This design was run with modified .lib files in place of the original ASAP7 PDK's. Gate delays, capacitances and power were changed (see the excerpt below), so these are not the results of the original ASAP7. The PDK's .lef, .gds and wire RC files are unchanged.

## config.mk

```make
export PLATFORM = asap7
export DESIGN_NAME = uart_tx
export DESIGN_NICKNAME = d
export VERILOG_FILES = /design/src/rtl/uart_tx.sv
export SDC_FILE = /design/constraint.sdc
export NUM_CORES = 1
export LEC_CHECK = 0
export ABC_AREA = 1
export BC_NLDM_LIB_FILES = /design/modified/asap7sc7p5t_AO_RVT_FF_nldm_211120.lib /design/modified/asap7sc7p5t_INVBUF_RVT_FF_nldm_220122.lib /design/modified/asap7sc7p5t_OA_RVT_FF_nldm_211120.lib /design/modified/asap7sc7p5t_SIMPLE_RVT_FF_nldm_211120.lib /design/modified/asap7sc7p5t_SEQ_RVT_FF_nldm_220123.lib
export BUFFER_PORTS_ARGS = -buffer_cell BUFx2_ASAP7_75t_R
export CORE_MARGIN = 0.5
export CORE_UTILIZATION = 60
export CORNER = BC
export DETAILED_ROUTE_END_ITERATION = 7
export PLACE_DENSITY = 0.8
export SLEW_MARGIN = 30
export SYNTH_ARGS = -nofsm -noshare
export SYNTH_HDL_FRONTEND = slang
export SYNTH_SLANG_ARGS = --single-unit
```

## constraint.sdc

```tcl
# times in ps, capacitances in fF
create_clock -name clk -period 260 [get_ports clk]
set_input_delay 26 -clock clk [delete_from_list [all_inputs] [get_ports clk]]
set_output_delay 26 -clock clk [all_outputs]
set_load 1 [all_outputs]
```

## src/rtl/uart_tx.sv

```systemverilog
// uart_tx: buffered asynchronous serial transmitter, 8 data bits, LSB first,
// one stop bit. Bytes are queued in a FIFO_DEPTH-entry circular buffer and
// sent back to back with no idle gap while the buffer holds data.
//
// Optional feature macro: UART_TX_PARITY_EN
//   defined   -> 8E1 frame (even parity bit after the data bits, 11 bit periods)
//   undefined -> 8N1 frame (10 bit periods), no parity state or logic
//
// Ports:
//   clk          system clock, all logic on the rising edge
//   rst          synchronous active-high reset
//   baud_tick    one-clk pulse per bit period
//   tx_data      byte to enqueue
//   tx_data_en   one-clk write strobe qualifying tx_data
//   tx           registered serial line, idle high
//   tx_busy      frame in flight or buffer non-empty
//   tx_fifo_full buffer holds FIFO_DEPTH bytes
//   tx_overflow  sticky flag: a write was dropped because the buffer was full
module uart_tx #(
    parameter int FIFO_DEPTH = 4
) (
    input  logic       clk,
    input  logic       rst,
    input  logic       baud_tick,
    input  logic [7:0] tx_data,
    input  logic       tx_data_en,
    output logic       tx,
    output logic       tx_busy,
    output logic       tx_fifo_full,
    output logic       tx_overflow
);

    localparam int PW = (FIFO_DEPTH > 1) ? $clog2(FIFO_DEPTH) : 1;
    localparam int CW = $clog2(FIFO_DEPTH) + 1;
    localparam logic [CW-1:0] FULL_CNT = CW'(FIFO_DEPTH);

`ifdef UART_TX_PARITY_EN
    typedef enum logic [2:0] {
        IDLE   = 3'd0,
        START  = 3'd1,
        DATA   = 3'd2,
        STOP   = 3'd3,
        PARITY = 3'd4
    } state_t;
`else
    typedef enum logic [2:0] {
        IDLE   = 3'd0,
        START  = 3'd1,
        DATA   = 3'd2,
        STOP   = 3'd3
    } state_t;
`endif

    state_t          state;
    state_t          state_next;

    logic [7:0]      fifo_mem [FIFO_DEPTH];
    logic [PW-1:0]   wr_ptr;
    logic [PW-1:0]   rd_ptr;
    logic [CW-1:0]   count;
    logic            fifo_empty;
    logic            fifo_full;
    logic            push;
    logic            pop;

    logic [7:0]      shift_reg;
    logic [7:0]      shift_next;
    logic [2:0]      bit_idx;
    logic            tx_next;
`ifdef UART_TX_PARITY_EN
    logic            parity_bit;
    logic            parity_next;
`endif

    assign fifo_empty = (count == '0);
    assign fifo_full  = (count == FULL_CNT);

    // A frame boundary (IDLE or the closing tick of STOP) is the only place
    // a byte leaves the buffer.
    assign pop  = baud_tick && !fifo_empty && (state == IDLE || state == STOP);
    // A full buffer still accepts a write when a pop frees a slot that cycle.
    assign push = tx_data_en && (!fifo_full || pop);

    // State register
    always_ff @(posedge clk) begin
        if (rst) begin
            state <= IDLE;
        end else begin
            state <= state_next;
        end
    end

    // Next-state logic: every transition is qualified by baud_tick
    always_comb begin
        state_next = state;
        case (state)
            IDLE: begin
                if (pop) state_next = START;
            end
            START: begin
                if (baud_tick) state_next = DATA;
            end
            DATA: begin
                if (baud_tick && bit_idx == 3'd7) begin
`ifdef UART_TX_PARITY_EN
                    state_next = PARITY;
`else
                    state_next = STOP;
`endif
                end
            end
`ifdef UART_TX_PARITY_EN
            PARITY: begin
                if (baud_tick) state_next = STOP;
            end
`endif
            STOP: begin
                if (baud_tick) state_next = pop ? START : IDLE;
            end
            default: state_next = IDLE;
        endcase
    end

    // Output logic: tx is computed for the state being entered so the
    // registered line changes on the same edge as the state.
    always_comb begin
        shift_next = shift_reg;
        if (pop) begin
            shift_next = fifo_mem[rd_ptr];
        end else if (state == DATA && baud_tick) begin
            shift_next = {1'b0, shift_reg[7:1]};
        end

        case (state_next)
            START:   tx_next = 1'b0;
            DATA:    tx_next = shift_next[0];
`ifdef UART_TX_PARITY_EN
            PARITY:  tx_next = parity_bit;
`endif
            default: tx_next = 1'b1;
        endcase
    end

`ifdef UART_TX_PARITY_EN
    // Even parity is captured when the byte is popped, before shifting
    // destroys the data bits.
    always_comb begin
        parity_next = parity_bit;
        if (pop) parity_next = ^fifo_mem[rd_ptr];
    end
`endif

    // Control registers
    always_ff @(posedge clk) begin
        if (rst) begin
            wr_ptr      <= '0;
            rd_ptr      <= '0;
            count       <= '0;
            tx_overflow <= 1'b0;
            bit_idx     <= 3'd0;
            tx          <= 1'b1;
        end else begin
            if (push) wr_ptr <= wr_ptr + 1'b1;
            if (pop)  rd_ptr <= rd_ptr + 1'b1;
            case ({push, pop})
                2'b10:   count <= count + 1'b1;
                2'b01:   count <= count - 1'b1;
                default: count <= count;
            endcase
            if (tx_data_en && fifo_full && !pop) tx_overflow <= 1'b1;
            // Wraps 7 -> 0 on the last data tick, ready for the next frame
            if (state == DATA && baud_tick) bit_idx <= bit_idx + 1'b1;
            tx <= tx_next;
        end
    end

    // Data registers: meaningless until loaded, so left unreset
    always_ff @(posedge clk) begin
        if (push) fifo_mem[wr_ptr] <= tx_data;
        shift_reg <= shift_next;
`ifdef UART_TX_PARITY_EN
        parity_bit <= parity_next;
`endif
    end

    assign tx_busy      = (state != IDLE) || !fifo_empty;
    assign tx_fifo_full = fifo_full;

endmodule

```

## asap7_excerpts/config.mk

```make
# Some lines of asap7/config.mk
# The design's config.mk overrides what is set with ?=.
export DONT_USE_CELLS          = *x1p*_ASAP7* *xp*_ASAP7*
export DONT_USE_CELLS          += SDF* ICG*
export IO_PLACER_H             ?= M4
export IO_PLACER_V             ?= M5
export PLACE_DENSITY ?= 0.60
export MIN_ROUTING_LAYER       ?= M2
export MIN_CLK_ROUTING_LAYER   ?= M4
export MAX_ROUTING_LAYER       ?= M7
```

## asap7_excerpts/tech.lef

```lef
# Some lines of asap7/lef/asap7_tech_1x_201209.lef
LAYER M2
  TYPE ROUTING ;
  DIRECTION HORIZONTAL ;
  WIDTH 0.018 ;
  PITCH 0.045 0.036 ;
END M2
LAYER M3
  TYPE ROUTING ;
  DIRECTION VERTICAL ;
  PITCH 0.036 ;
  WIDTH 0.018 ;
END M3
LAYER M4
  TYPE ROUTING ;
  DIRECTION HORIZONTAL ;
  PITCH 0.048 ;
  WIDTH 0.024 ;
END M4
LAYER M5
  TYPE ROUTING ;
  DIRECTION VERTICAL ;
  PITCH 0.048 ;
  WIDTH 0.024 ;
END M5
LAYER M6
  TYPE ROUTING ;
  DIRECTION HORIZONTAL ;
  PITCH 0.064 ;
  WIDTH 0.032 ;
END M6
LAYER M7
  TYPE ROUTING ;
  DIRECTION VERTICAL ;
  PITCH 0.064 ;
  WIDTH 0.032 ;
  TYPE ROUTING ;
  DIRECTION VERTICAL ;
END M7
# Some lines of asap7/lef/asap7sc7p5t_28_R_1x_220121a.lef
SITE asap7sc7p5t
  CLASS CORE ;
  SIZE 0.054 BY 0.270 ;
END asap7sc7p5t
```

## asap7_excerpts/setRC.tcl

```tcl
# Some lines of asap7/setRC.tcl
# Resistance in kohm and capacitance in fF, per um of wire. Final timing uses extracted values instead.
set_layer_rc -layer M2 -resistance 4.62311E-02 -capacitance 1.84542E-01
set_layer_rc -layer M3 -resistance 3.63251E-02 -capacitance 1.53955E-01
set_layer_rc -layer M4 -resistance 2.03083E-02 -capacitance 1.89434E-01
set_layer_rc -layer M5 -resistance 1.93005E-02 -capacitance 1.71593E-01
set_layer_rc -layer M6 -resistance 1.18619E-02 -capacitance 1.76146E-01
set_layer_rc -layer M7 -resistance 1.25311E-02 -capacitance 1.47030E-01
set_wire_rc -signal -resistance 3.23151E-02 -capacitance 1.73323E-01
set_wire_rc -clock -resistance 5.13971E-02 -capacitance 1.44549E-01
```

## asap7_excerpts/modified/cells.lib

```liberty
/* modified .lib: these are not the original PDK's values */
/* Excerpt of the modified library that the flow read. It holds, for a selection of cell families,
   the type with the most instances after synthesis. It also covers part of the worst setup path
   after synthesis. Some of that path's arcs have their delay table, with only the index points near
   the path's slews and loads. Of an arc's conditions, only those that set its delay on the path are
   kept. Further tables are examples, with their first few index points only. Units and nominal
   conditions, the same in each file, are given once. Other cells, attributes and tables are
   omitted. */
/* /design/modified/asap7sc7p5t_AO_RVT_FF_nldm_211120.lib (modified) */
library (asap7sc7p5t_AO_RVT_FF_nldm_211120) {
  delay_model : table_lookup;
  capacitive_load_unit (1,ff);
  leakage_power_unit : "1pW";
  time_unit : "1ps";
  voltage_unit : "1V";
  nom_voltage : 0.77;
  lu_table_template (delay_template_7x7_x1) {
    variable_1 : input_net_transition;
    variable_2 : total_output_net_capacitance;
  }
  power_lut_template (power_template_7x7_x1) {
    variable_1 : input_transition_time;
    variable_2 : total_output_net_capacitance;
  }
  cell (AO21x1_ASAP7_75t_R) {
    area : 0.08748;
    leakage_power () {
      value : 95.9577;
    }
    pin (Y) {
      direction : output;
      function : "(A1 * A2) + (B)";
      max_capacitance : 46.08;
      internal_power () {
        related_pin : "B";
        when : "(!A1 * !A2)";
        rise_power (power_template_7x7_x1) {
          index_1 ("5, 10, 20");
          index_2 ("0.72, 1.44");
          values ( \
            "0.0822116, 0.0860792", \
            "0.0782641, 0.0814466", \
            "0.0759528, 0.0788377" \
          );
        }
      }
    }
    pin (A1) {
      direction : input;
      capacitance : 0.502206;
    }
    pin (A2) {
      direction : input;
      capacitance : 0.51368;
    }
    pin (B) {
      direction : input;
      capacitance : 0.513915;
    }
  }
  cell (AOI21x1_ASAP7_75t_R) {
    area : 0.11664;
    pin (Y) {
      direction : output;
      function : "(!A1 * !B) + (!A2 * !B)";
      max_capacitance : 23.04;
      timing () {
        related_pin : "A1";
        timing_sense : negative_unate;
        timing_type : combinational;
        cell_rise (delay_template_7x7_x1) {
          index_1 ("5, 10, 20, 40");
          index_2 ("1.44, 2.88, 5.76, 11.52");
          values ( \
            "6.82385, 9.70224, 15.3183, 26.436", \
            "7.65236, 10.5606, 16.2092, 27.3703", \
            "9.03587, 12.2579, 17.9699, 29.1839", \
            "11.0949, 14.8876, 21.3479, 32.6666" \
          );
        }
      }
    }
    pin (A1) {
      direction : input;
      capacitance : 1.00423;
    }
    pin (A2) {
      direction : input;
      capacitance : 0.882714;
    }
    pin (B) {
      direction : input;
      capacitance : 1.00571;
    }
  }
}
/* /design/modified/asap7sc7p5t_INVBUF_RVT_FF_nldm_220122.lib (modified) */
library (asap7sc7p5t_INVBUF_RVT_FF_nldm_211120) {
  lu_table_template (delay_template_7x7_x1) {
    variable_1 : input_net_transition;
    variable_2 : total_output_net_capacitance;
  }
  cell (BUFx2_ASAP7_75t_R) {
    area : 0.0729;
    leakage_power () {
      value : 95.6765;
    }
    pin (Y) {
      direction : output;
      function : "A";
      max_capacitance : 92.16;
    }
    pin (A) {
      direction : input;
      capacitance : 0.525108;
    }
  }
  cell (BUFx6f_ASAP7_75t_R) {
    area : 0.1458;
    pin (Y) {
      direction : output;
      function : "A";
      max_capacitance : 184.32;
      timing () {
        related_pin : "A";
        timing_sense : positive_unate;
        timing_type : combinational;
        cell_fall (delay_template_7x7_x1) {
          index_1 ("10, 20, 40, 80");
          index_2 ("5.76, 11.52");
          values ( \
            "16.1828, 19.1646", \
            "19.5315, 22.4586", \
            "24.3972, 27.4601", \
            "31.248, 34.542" \
          );
        }
      }
    }
    pin (A) {
      direction : input;
      capacitance : 1.21318;
    }
  }
  cell (INVx1_ASAP7_75t_R) {
    area : 0.04374;
    leakage_power () {
      value : 53.1644;
    }
    pin (Y) {
      direction : output;
      function : "!A";
      max_capacitance : 46.08;
      timing () {
        related_pin : "A";
        timing_sense : negative_unate;
        timing_type : combinational;
        cell_rise (delay_template_7x7_x1) {
          index_1 ("5, 10, 20");
          index_2 ("0.72, 1.44");
          values ( \
            "4.27289, 5.8976", \
            "5.48885, 7.2811", \
            "7.20966, 9.59032" \
          );
        }
      }
    }
    pin (A) {
      direction : input;
      capacitance : 0.615344;
    }
  }
}
/* /design/modified/asap7sc7p5t_OA_RVT_FF_nldm_211120.lib (modified) */
library (asap7sc7p5t_OA_RVT_FF_nldm_211120) {
  lu_table_template (delay_template_7x7_x1) {
    variable_1 : input_net_transition;
    variable_2 : total_output_net_capacitance;
  }
  power_lut_template (power_template_7x7_x1) {
    variable_1 : input_transition_time;
    variable_2 : total_output_net_capacitance;
  }
  cell (OA21x2_ASAP7_75t_R) {
    area : 0.10206;
    leakage_power () {
      value : 181.141;
    }
    pin (Y) {
      direction : output;
      function : "(A1 * B) + (A2 * B)";
      max_capacitance : 92.16;
      timing () {
        related_pin : "B";
        timing_sense : positive_unate;
        timing_type : combinational;
        when : "(A1 * !A2)";
        cell_rise (delay_template_7x7_x1) {
          index_1 ("5, 10");
          index_2 ("1.44, 2.88");
          values ( \
            "14.4363, 16.7066", \
            "15.2534, 17.5223" \
          );
        }
      }
      internal_power () {
        related_pin : "B";
        when : "(!A1 * A2)";
        rise_power (power_template_7x7_x1) {
          index_1 ("5, 10");
          index_2 ("1.44, 2.88");
          values ( \
            "0.187935, 0.196632", \
            "0.182828, 0.190948" \
          );
        }
      }
    }
    pin (A1) {
      direction : input;
      capacitance : 0.612173;
    }
    pin (A2) {
      direction : input;
      capacitance : 0.642005;
    }
    pin (B) {
      direction : input;
      capacitance : 0.629958;
    }
  }
}
/* /design/modified/asap7sc7p5t_SIMPLE_RVT_FF_nldm_211120.lib (modified) */
library (asap7sc7p5t_SIMPLE_RVT_FF_nldm_250407) {
  lu_table_template (delay_template_7x7) {
    variable_1 : input_net_transition;
    variable_2 : total_output_net_capacitance;
  }
  cell (AND2x2_ASAP7_75t_R) {
    area : 0.08748;
    cell_leakage_power : 73.1116;
    leakage_power () {
      value : 73.1116;
    }
    pin (Y) {
      direction : output;
      function : "(A * B)";
      max_capacitance : 92.16;
      timing () {
        related_pin : "A";
        timing_sense : positive_unate;
        timing_type : combinational;
        cell_fall (delay_template_7x7) {
          index_1 ("5, 10, 20");
          index_2 ("1.44, 2.88");
          values ( \
            "18.9298, 21.8177", \
            "21.1069, 23.995", \
            "25.3641, 28.2536" \
          );
        }
      }
    }
    pin (A) {
      direction : input;
      capacitance : 0.384558;
    }
    pin (B) {
      direction : input;
      capacitance : 0.392367;
    }
  }
  cell (NAND2x1_ASAP7_75t_R) {
    area : 0.08748;
    cell_leakage_power : 118.297;
    leakage_power () {
      value : 118.297;
    }
    pin (Y) {
      direction : output;
      function : "(!A) + (!B)";
      max_capacitance : 46.08;
      timing () {
        related_pin : "B";
        timing_sense : negative_unate;
        timing_type : combinational;
        cell_fall (delay_template_7x7) {
          index_1 ("20, 40");
          index_2 ("2.88, 5.76");
          values ( \
            "13.962, 20.1751", \
            "17.5644, 25.6223" \
          );
        }
      }
    }
    pin (A) {
      direction : input;
      capacitance : 0.744496;
    }
    pin (B) {
      direction : input;
      capacitance : 0.745579;
    }
  }
  cell (NOR2x1_ASAP7_75t_R) {
    area : 0.08748;
    cell_leakage_power : 50.0015;
    leakage_power () {
      value : 50.0015;
    }
    pin (Y) {
      direction : output;
      function : "(!A * !B)";
      max_capacitance : 46.08;
    }
    pin (A) {
      direction : input;
      capacitance : 1.05676;
    }
    pin (B) {
      direction : input;
      capacitance : 1.07106;
    }
  }
  cell (NOR2x2_ASAP7_75t_R) {
    area : 0.1458;
    pin (Y) {
      direction : output;
      function : "(!A * !B)";
      max_capacitance : 92.16;
      timing () {
        related_pin : "B";
        timing_sense : negative_unate;
        timing_type : combinational;
        cell_fall (delay_template_7x7) {
          index_1 ("20, 40, 80");
          index_2 ("1.44, 2.88");
          values ( \
            "10.0072, 12.9394", \
            "12.5965, 16.4081", \
            "16.0411, 21.0482" \
          );
        }
      }
    }
    pin (A) {
      direction : input;
      capacitance : 2.04506;
    }
    pin (B) {
      direction : input;
      capacitance : 2.15978;
    }
  }
  cell (OR4x1_ASAP7_75t_R) {
    area : 0.10206;
    cell_leakage_power : 109.947;
    leakage_power () {
      value : 109.947;
    }
    pin (Y) {
      direction : output;
      function : "(A) + (B) + (C) + (D)";
      max_capacitance : 46.08;
      timing () {
        related_pin : "A";
        timing_sense : positive_unate;
        timing_type : combinational;
        cell_rise (delay_template_7x7) {
          index_1 ("5, 10, 20");
          index_2 ("0.72, 1.44");
          values ( \
            "7.24975, 8.74663", \
            "8.28562, 9.7843", \
            "9.71352, 11.2421" \
          );
        }
      }
    }
    pin (A) {
      direction : input;
      capacitance : 0.47299;
    }
    pin (B) {
      direction : input;
      capacitance : 0.441824;
    }
    pin (C) {
      direction : input;
      capacitance : 0.44088;
    }
    pin (D) {
      direction : input;
      capacitance : 0.453919;
    }
  }
}
/* /design/modified/asap7sc7p5t_SEQ_RVT_FF_nldm_220123.lib (modified) */
library (asap7sc7p5t_SEQ_RVT_FF_nldm_220123) {
  lu_table_template (delay_template_7x7) {
    variable_1 : input_net_transition;
    variable_2 : total_output_net_capacitance;
  }
  power_lut_template (passive_power_template_7x1) {
    variable_1 : input_transition_time;
  }
  cell (DFFHQNx1_ASAP7_75t_R) {
    area : 0.2916;
    leakage_power () {
      value : 212.484;
    }
    pin (QN) {
      direction : output;
      function : "IQN";
      max_capacitance : 46.08;
      timing () {
        related_pin : "CLK";
        timing_sense : non_unate;
        timing_type : rising_edge;
        cell_fall (delay_template_7x7) {
          index_1 ("5, 10");
          index_2 ("1.44, 2.88, 5.76");
          values ( \
            "46.8836, 54.4508, 66.0574", \
            "48.8854, 56.4545, 68.0597" \
          );
        }
      }
    }
    pin (CLK) {
      direction : input;
      capacitance : 0.52723;
      internal_power () {
        when : "(!D * !QN)";
        fall_power (passive_power_template_7x1) {
          index_1 ("5, 10, 20");
          values ( \
            "0.642345, 0.63716, 0.632546" \
          );
        }
      }
    }
    pin (D) {
      direction : input;
      capacitance : 0.627563;
    }
    ff (IQN,IQNN) {
      clocked_on : "CLK";
      next_state : "!D";
    }
  }
}
```

The following results are with the modified .lib, not the original.
======== Word-level counts from Yosys, hierarchy flattened ========
Memory sizes are Yosys's and may differ from the RTL's. A register that Yosys moved wholly into a read port is not among the register bits.
Cells that the tools add are included.
word-level totals
  register bits after elaboration ......... 23
  memory bits (writable) .................. 32
  input bits .............................. 12
  logic and storage cells ................. 56
  memories kept ........................... 1
memories
  name      words  bits a word  read ports  clocked after Yosys merged registers in  write ports  line  text
  fifo_mem  4      8            1           1                                        1            57    logic [7:0] fifo_mem [FIFO_DEPTH];
cells by class
  add/sub/neg operators ................... 5
  equality and inequality tests ........... 9
  multiplexer cells ....................... 14
  reduce and logical (&&, ||, !) cells .... 18
operators by type and width
  cell                                                  number
  2-to-1 mux 8 bit                                      2
  2-to-1 mux 3 bit                                      4
  case mux 3 bit (4 select lines)                       1
  equality test 3 x 2 -> 1 bit (second input constant)  3
  logical AND 1 bit                                     7
  adder 3 x 1 -> 3 bit (second input constant)          2
  equality test 3 x 1 -> 1 bit (second input constant)  2
  equality test 3 bit (second input constant)           2
  logical NOT 3 bit                                     2
  case mux 3 bit (2 select lines)                       1
  adder 2 x 1 -> 2 bit (second input constant)          2
  2-to-1 mux 2 bit                                      2
  nonzero test 2 bit                                    2
  logical NOT 1 bit                                     3
  logical OR 1 bit                                      3
  2-to-1 mux 1 bit                                      3
  nonzero test 3 bit                                    1
  subtractor 3 x 1 -> 3 bit (second input constant)     1
  equality test 2 x 1 -> 1 bit (second input constant)  1
  equality test 2 bit (second input constant)           1
  case mux 1 bit (2 select lines)                       1

======== Depth between registers and ports, before layout ========
  word-level depth ........................ 9
  depth in mapped cells ................... 10
  mapped depth without buffers ............ 10

======== Worst setup path after synthesis ========
No wires, ideal clock.
  path type ............................... flip-flop to flip-flop
  start point ............................. reg count[0]
  end point ............................... mem fifo_mem[0][7]
  setup time .............................. 19.6 ps
  data arrival time ....................... 174.0 ps
  required time ........................... 240.4 ps
  path slack .............................. 66.4 ps
  stages on the path, launching flop included .. 9
  buffers on the path ..................... 1
  path through ............................ DFFHQNx1 NAND2x2 NOR2x2 AOI21x1 NAND2x1 BUFx6f AND2x2 INVx1 OA21x2
between the ends
  elaborated cells on any way between the ends .. 10
  classes of those cells .................. eq/ne (1); mux (2); reduce/logical (7)
RTL lines
  what                                    line  text
  start, declared                         60    logic [CW-1:0] count;
  start signal, assigned                  166   2'b10: count <= count + 1'b1;
  start signal, assigned                  167   2'b01: count <= count - 1'b1;
  start signal, assigned                  168   default: count <= count;
  equality test 3 bit                     76    assign fifo_full = (count == FULL_CNT);
  named net tx_fifo_full                  29    output logic tx_fifo_full,
  logical NOT 1 bit                       82    assign push = tx_data_en && (!fifo_full || pop);
  logical OR 1 bit                        82
  logical AND 1 bit                       82
  2-to-1 mux 1 bit                        179   if (push) fifo_mem[wr_ptr] <= tx_data;
  2-to-1 mux 1 bit (implied by the code)  179
  end, declared                           57
The timed path passes the listed nets, and every way through them passes these cells.

======== Worst setup path after layout ========
  start point ............................. reg state[0]
  end point ............................... reg rd_ptr[1]
between the ends
  longest elaborated chain between the ends .. 3
  elaborated cells on any way between the ends .. 4
  classes of those cells .................. eq/ne (1); reduce/logical (3)
RTL lines
  what                                                               line  text
  start, declared                                                    54    state_t state;
  start signal, assigned                                             89    state <= state_next;
  equality test 3 x 2 -> 1 bit or logical NOT 3 bit (tied branches)  80    assign pop = baud_tick && !fifo_empty && (state == IDLE || state == STOP);
  logical OR 1 bit *                                                 80
  logical AND 1 bit *                                                80
  end signal, assigned                                               164   if (pop) rd_ptr <= rd_ptr + 1'b1;
  end, declared                                                      59    logic [PW-1:0] rd_ptr;
Every way passes the cells marked *; elsewhere a longest branch is shown, timed or not.
A chain may end at the register's enable or synchronous reset.

======== Cells and area after synthesis, for the excerpt's cell types ========
cells by type
  library cell                   number  area (um^2)
  DFFHQNx1                       56      16.330
  INVx1                          56      2.449
  OA21x2                         43      4.389
  AO21x1                         35      3.062
  NAND2x1                        23      2.012
  AND2x2                         19      1.662
  AOI21x1                        17      1.983
  NOR2x1                         14      1.225
  BUFx2                          14      1.021
  BUFx6f                         3       0.437
  OR4x1                          3       0.306
  NOR2x2                         2       0.292
  types not in the excerpt (14)  28      3.470
  all cells                      313     38.637

======== Slew, load and delay along the worst setup path after synthesis ========
No wires, ideal clock.
launch
  path type ............................... flip-flop to flip-flop
  clock arrival at the launching flip-flop .. 0.0 ps
arcs
  library cell  pins       transitions   input transition (ps)  load (fF)  arc delay (ps)
  DFFHQNx1      CLK -> QN  rise -> fall  0.0                    3.02       53.0
  NAND2x2       A -> Y     fall -> rise  33.3                   4.26       20.5
  NOR2x2        B -> Y     rise -> fall  23.7                   2.43       12.6
  AOI21x1       A1 -> Y    fall -> rise  18.4                   4.37       14.9
  NAND2x1       B -> Y     rise -> fall  23.4                   3.47       15.9
  BUFx6f        A -> Y     fall -> fall  21.7                   5.89       20.0
  AND2x2        A -> Y     fall -> fall  9.5                    0.62       19.3
  INVx1         A -> Y     fall -> rise  7.2                    0.63       4.6
  OA21x2        B -> Y     rise -> rise  5.3                    0.63       13.2
at the end point
  data arrival time ....................... 174.0 ps
  required time ........................... 240.4 ps
  path slack .............................. 66.4 ps

The following results are with the modified .lib, not the original.
==> results.ini <==
[status]
status=finished, final reports clean

[route]
wl_m4_um=39
ant_nets=0
vias=2493
wire_per_inst_um=1.48
vias_per_cell=6.20
dr_wl_m3_um=290
first_pass_iters=3
initialDrtViolationCount=18
wl_um=593
route.detailed.drc=0
m2_length_um=249

[floorplanning]
ios=16
die_area_um2=81.4
row_count=29
fp.dieH_um=9.02
fp.dieW_um=9.02
start_util_pct=62.2
core_area_um2=62.2

[clock_network]
h-tree-depth=2
post-cts-setup-buffers=0
clk_latency_ps=46
clk_pin_slew_worst_paths_ps=38
cts-root-buf=BUFx2
numCtsBuffers=5
ctsResizeCount=0
cts_tree=built
cts_sinks=56
clockBufferDepth=2

[placement]
place_hpwl_um=412
placed_area_um2=40.0
gp_congestion=0.540
placed_cells=369
pre_cts_ws_ps=42.2
io_buffers=15

[sta]
finalSetupViolations=0
fmax_mhz=4560
timing.final.crit_share_pct=84.4
tns_ps=0
fin_ws_ps=40.7
tightest_slew_ps=91.1
final_hold_viol_count=0
period_minus_slack_ps=219
rsz0062_at_grt=false
finalMaxSlewViolations=0
relSlewSlack_pct=71.5
finalClockSkew_ps=4.76

[synth]
ys_seq_area_share_pct=42.3
synth_comb_area_leader=compound AO/OA/AOI/OAI gates
synth_seq_cells=56
synth_warnings=1
synth_nets=325
async_reset_ff_share_pct=0
syn_area_um2=38.6
synth_cells=313
synth_cell_types=26
synth_area_per_cell_um2=0.123
synth-simple-area-share_pct=17.3
synth_compound_area_share_pct=29.9
synthAdderAreaFrac_pct=0
synth-xor-area-share_pct=0
synth_flop_cell=DFFHQNx1

[worst_setup_path]
arrival_ps=257
critPathBufInv=2
crit_fanout=13
cp.required_ps=298
r2r_setup_slack_ps=41
cp_cell_sequence=INVx1 > NAND2x1 > AOI21x1 > NAND2x1 > NOR2x1 > INVx1 > OA21x2
critPathTopFamily=simple AND/OR/NAND/NOR gates
max_stage_delay_ps=67
start_kind=flip-flop
crit_slowest_cell=DFFHQNx1
endpoint_kind=flip-flop
path_class=reg2reg

[cells_and_area]
largest_reg_flops=32
layout-drive-gt1-share_pct=35.2
final_util_pct=68.2
design_area_um2=42.4
fillers=331
finalNetCount=356
diodes=0
final_cells=402
area_growth_syn_to_layout_pct=9.66

[pwr]
ir_worst_vdd_mv=4.60
power_density_mw_per_mm2=19400
p_leak_nw=32.7

[grt]
grt-ovfl-total=0
grt_pass1_vias=2360
grt_pass1_wl_um=996
grt_usage_pct=9.92
grt_start_max_net_pins=18

[job]
maxCapViolations=0

[worst_hold_path]
min_path_type=in2reg

==> cells in the final DEF, fill, tap and decap left out <==
| cell | count |
|---|---|
| AND3x1 | 3 |
| NOR2x1 | 14 |
| AOI22x1 | 1 |
| OR4x1 | 3 |
| AOI21x1 | 17 |
| DFFHQNx1 | 56 |
| NAND2x2 | 2 |
| NOR2x2 | 2 |
| OR3x1 | 1 |
| BUFx3 | 2 |
| BUFx2 | 47 |
| AO32x1 | 2 |
| INVx3 | 1 |
| AO21x1 | 35 |
| AO21x2 | 1 |
| AOI211x1 | 1 |
| OAI21x1 | 3 |
| NAND3x1 | 1 |
| AO31x2 | 1 |
| NAND2x1 | 23 |
| OR5x1 | 1 |
| OA21x2 | 43 |
| AND2x2 | 19 |
| AO221x1 | 6 |
| INVx1 | 56 |
| OR2x2 | 3 |
==> cell usage after synthesis (6+ instances only) <==
master,n,area (um^2)
DFFHQNx1,56,16.3
INVx1,56,2.45
OA21x2,43,4.39
AO21x1,35,3.06
NAND2x1,23,2.01
AND2x2,19,1.66
AOI21x1,17,1.98
BUFx2,14,1.02
NOR2x1,14,1.22
AO221x1,6,0.875
==> final timing paths <==
kind	startpoint	to	cells past startpoint
worst max-delay path	state[0]	rd_ptr[1]	7
worst min-delay path	tx_data[1]	fifo_mem[3][1]	3
worst max register to register	state[0]	rd_ptr[1]	7
worst min register to register	shift_reg[5]	shift_reg[4]	2
==> worst register-to-register path, delay by kind of cell (launching register included) <==
kind | cells | stage delay [ps]
AND/OR/NAND/NOR | 3 | 91
flip-flops | 1 | 67
buffers and inverters | 2 | 28
AO/OA/AOI/OAI | 2 | 27
==> stage by stage <==
step	power, mW	hold slack, ps
after global routing	0.848	0.242
final	0.821	2.44
after global placement	0.699	40.2
after detailed placement	0.703	40.1
after floorplan	0.691	23.8
after CTS	0.821	1.21
==> cell type report <==
type	instances	area (um^2)	share of cell area (%)
Inverter	56	2.45	5.78
Timing Repair Buffer	43	3.16	7.47
Clock inverter	1	0.0729	0.172
Tap cell	58	1.69	3.99
Sequential cell	56	16.3	38.5
Multi-Input combinational cell	182	18.2	43.0
Clock buffer	6	0.437	1.03
==> layer usage <==
layer,share of wire (%),track usage [%]
M7,0,0
M6,0,0
M5,2.2,2.72
M4,6.6,2.61
M3,49,19.9
M2,42,23.0
==> cell families after synthesis <==
group                  count (synthesis)
buffers and inverters                 75
and+or+nand+nor                       72
AOI/OAI and AO/OA                    110
DFF                                   56
==> repair_timing <==
item | 4_1_cts | 5_1_grt
endpoints found under the hold margin | 39 | 17
hold buffers | 19 | 7
endpoints found under the setup margin | 0 | 0
==> report_power, final <==
part / internal [mW] / total (mW) / switching (mW)
Clock: 0.0230 / 0.122 / 0.0990
Combinational: 0.127 / 0.246 / 0.120
Sequential: 0.413 / 0.453 / 0.0397
Total: 0.563 / 0.821 / 0.258
Note: power is estimated with default switching activity, not from simulation.
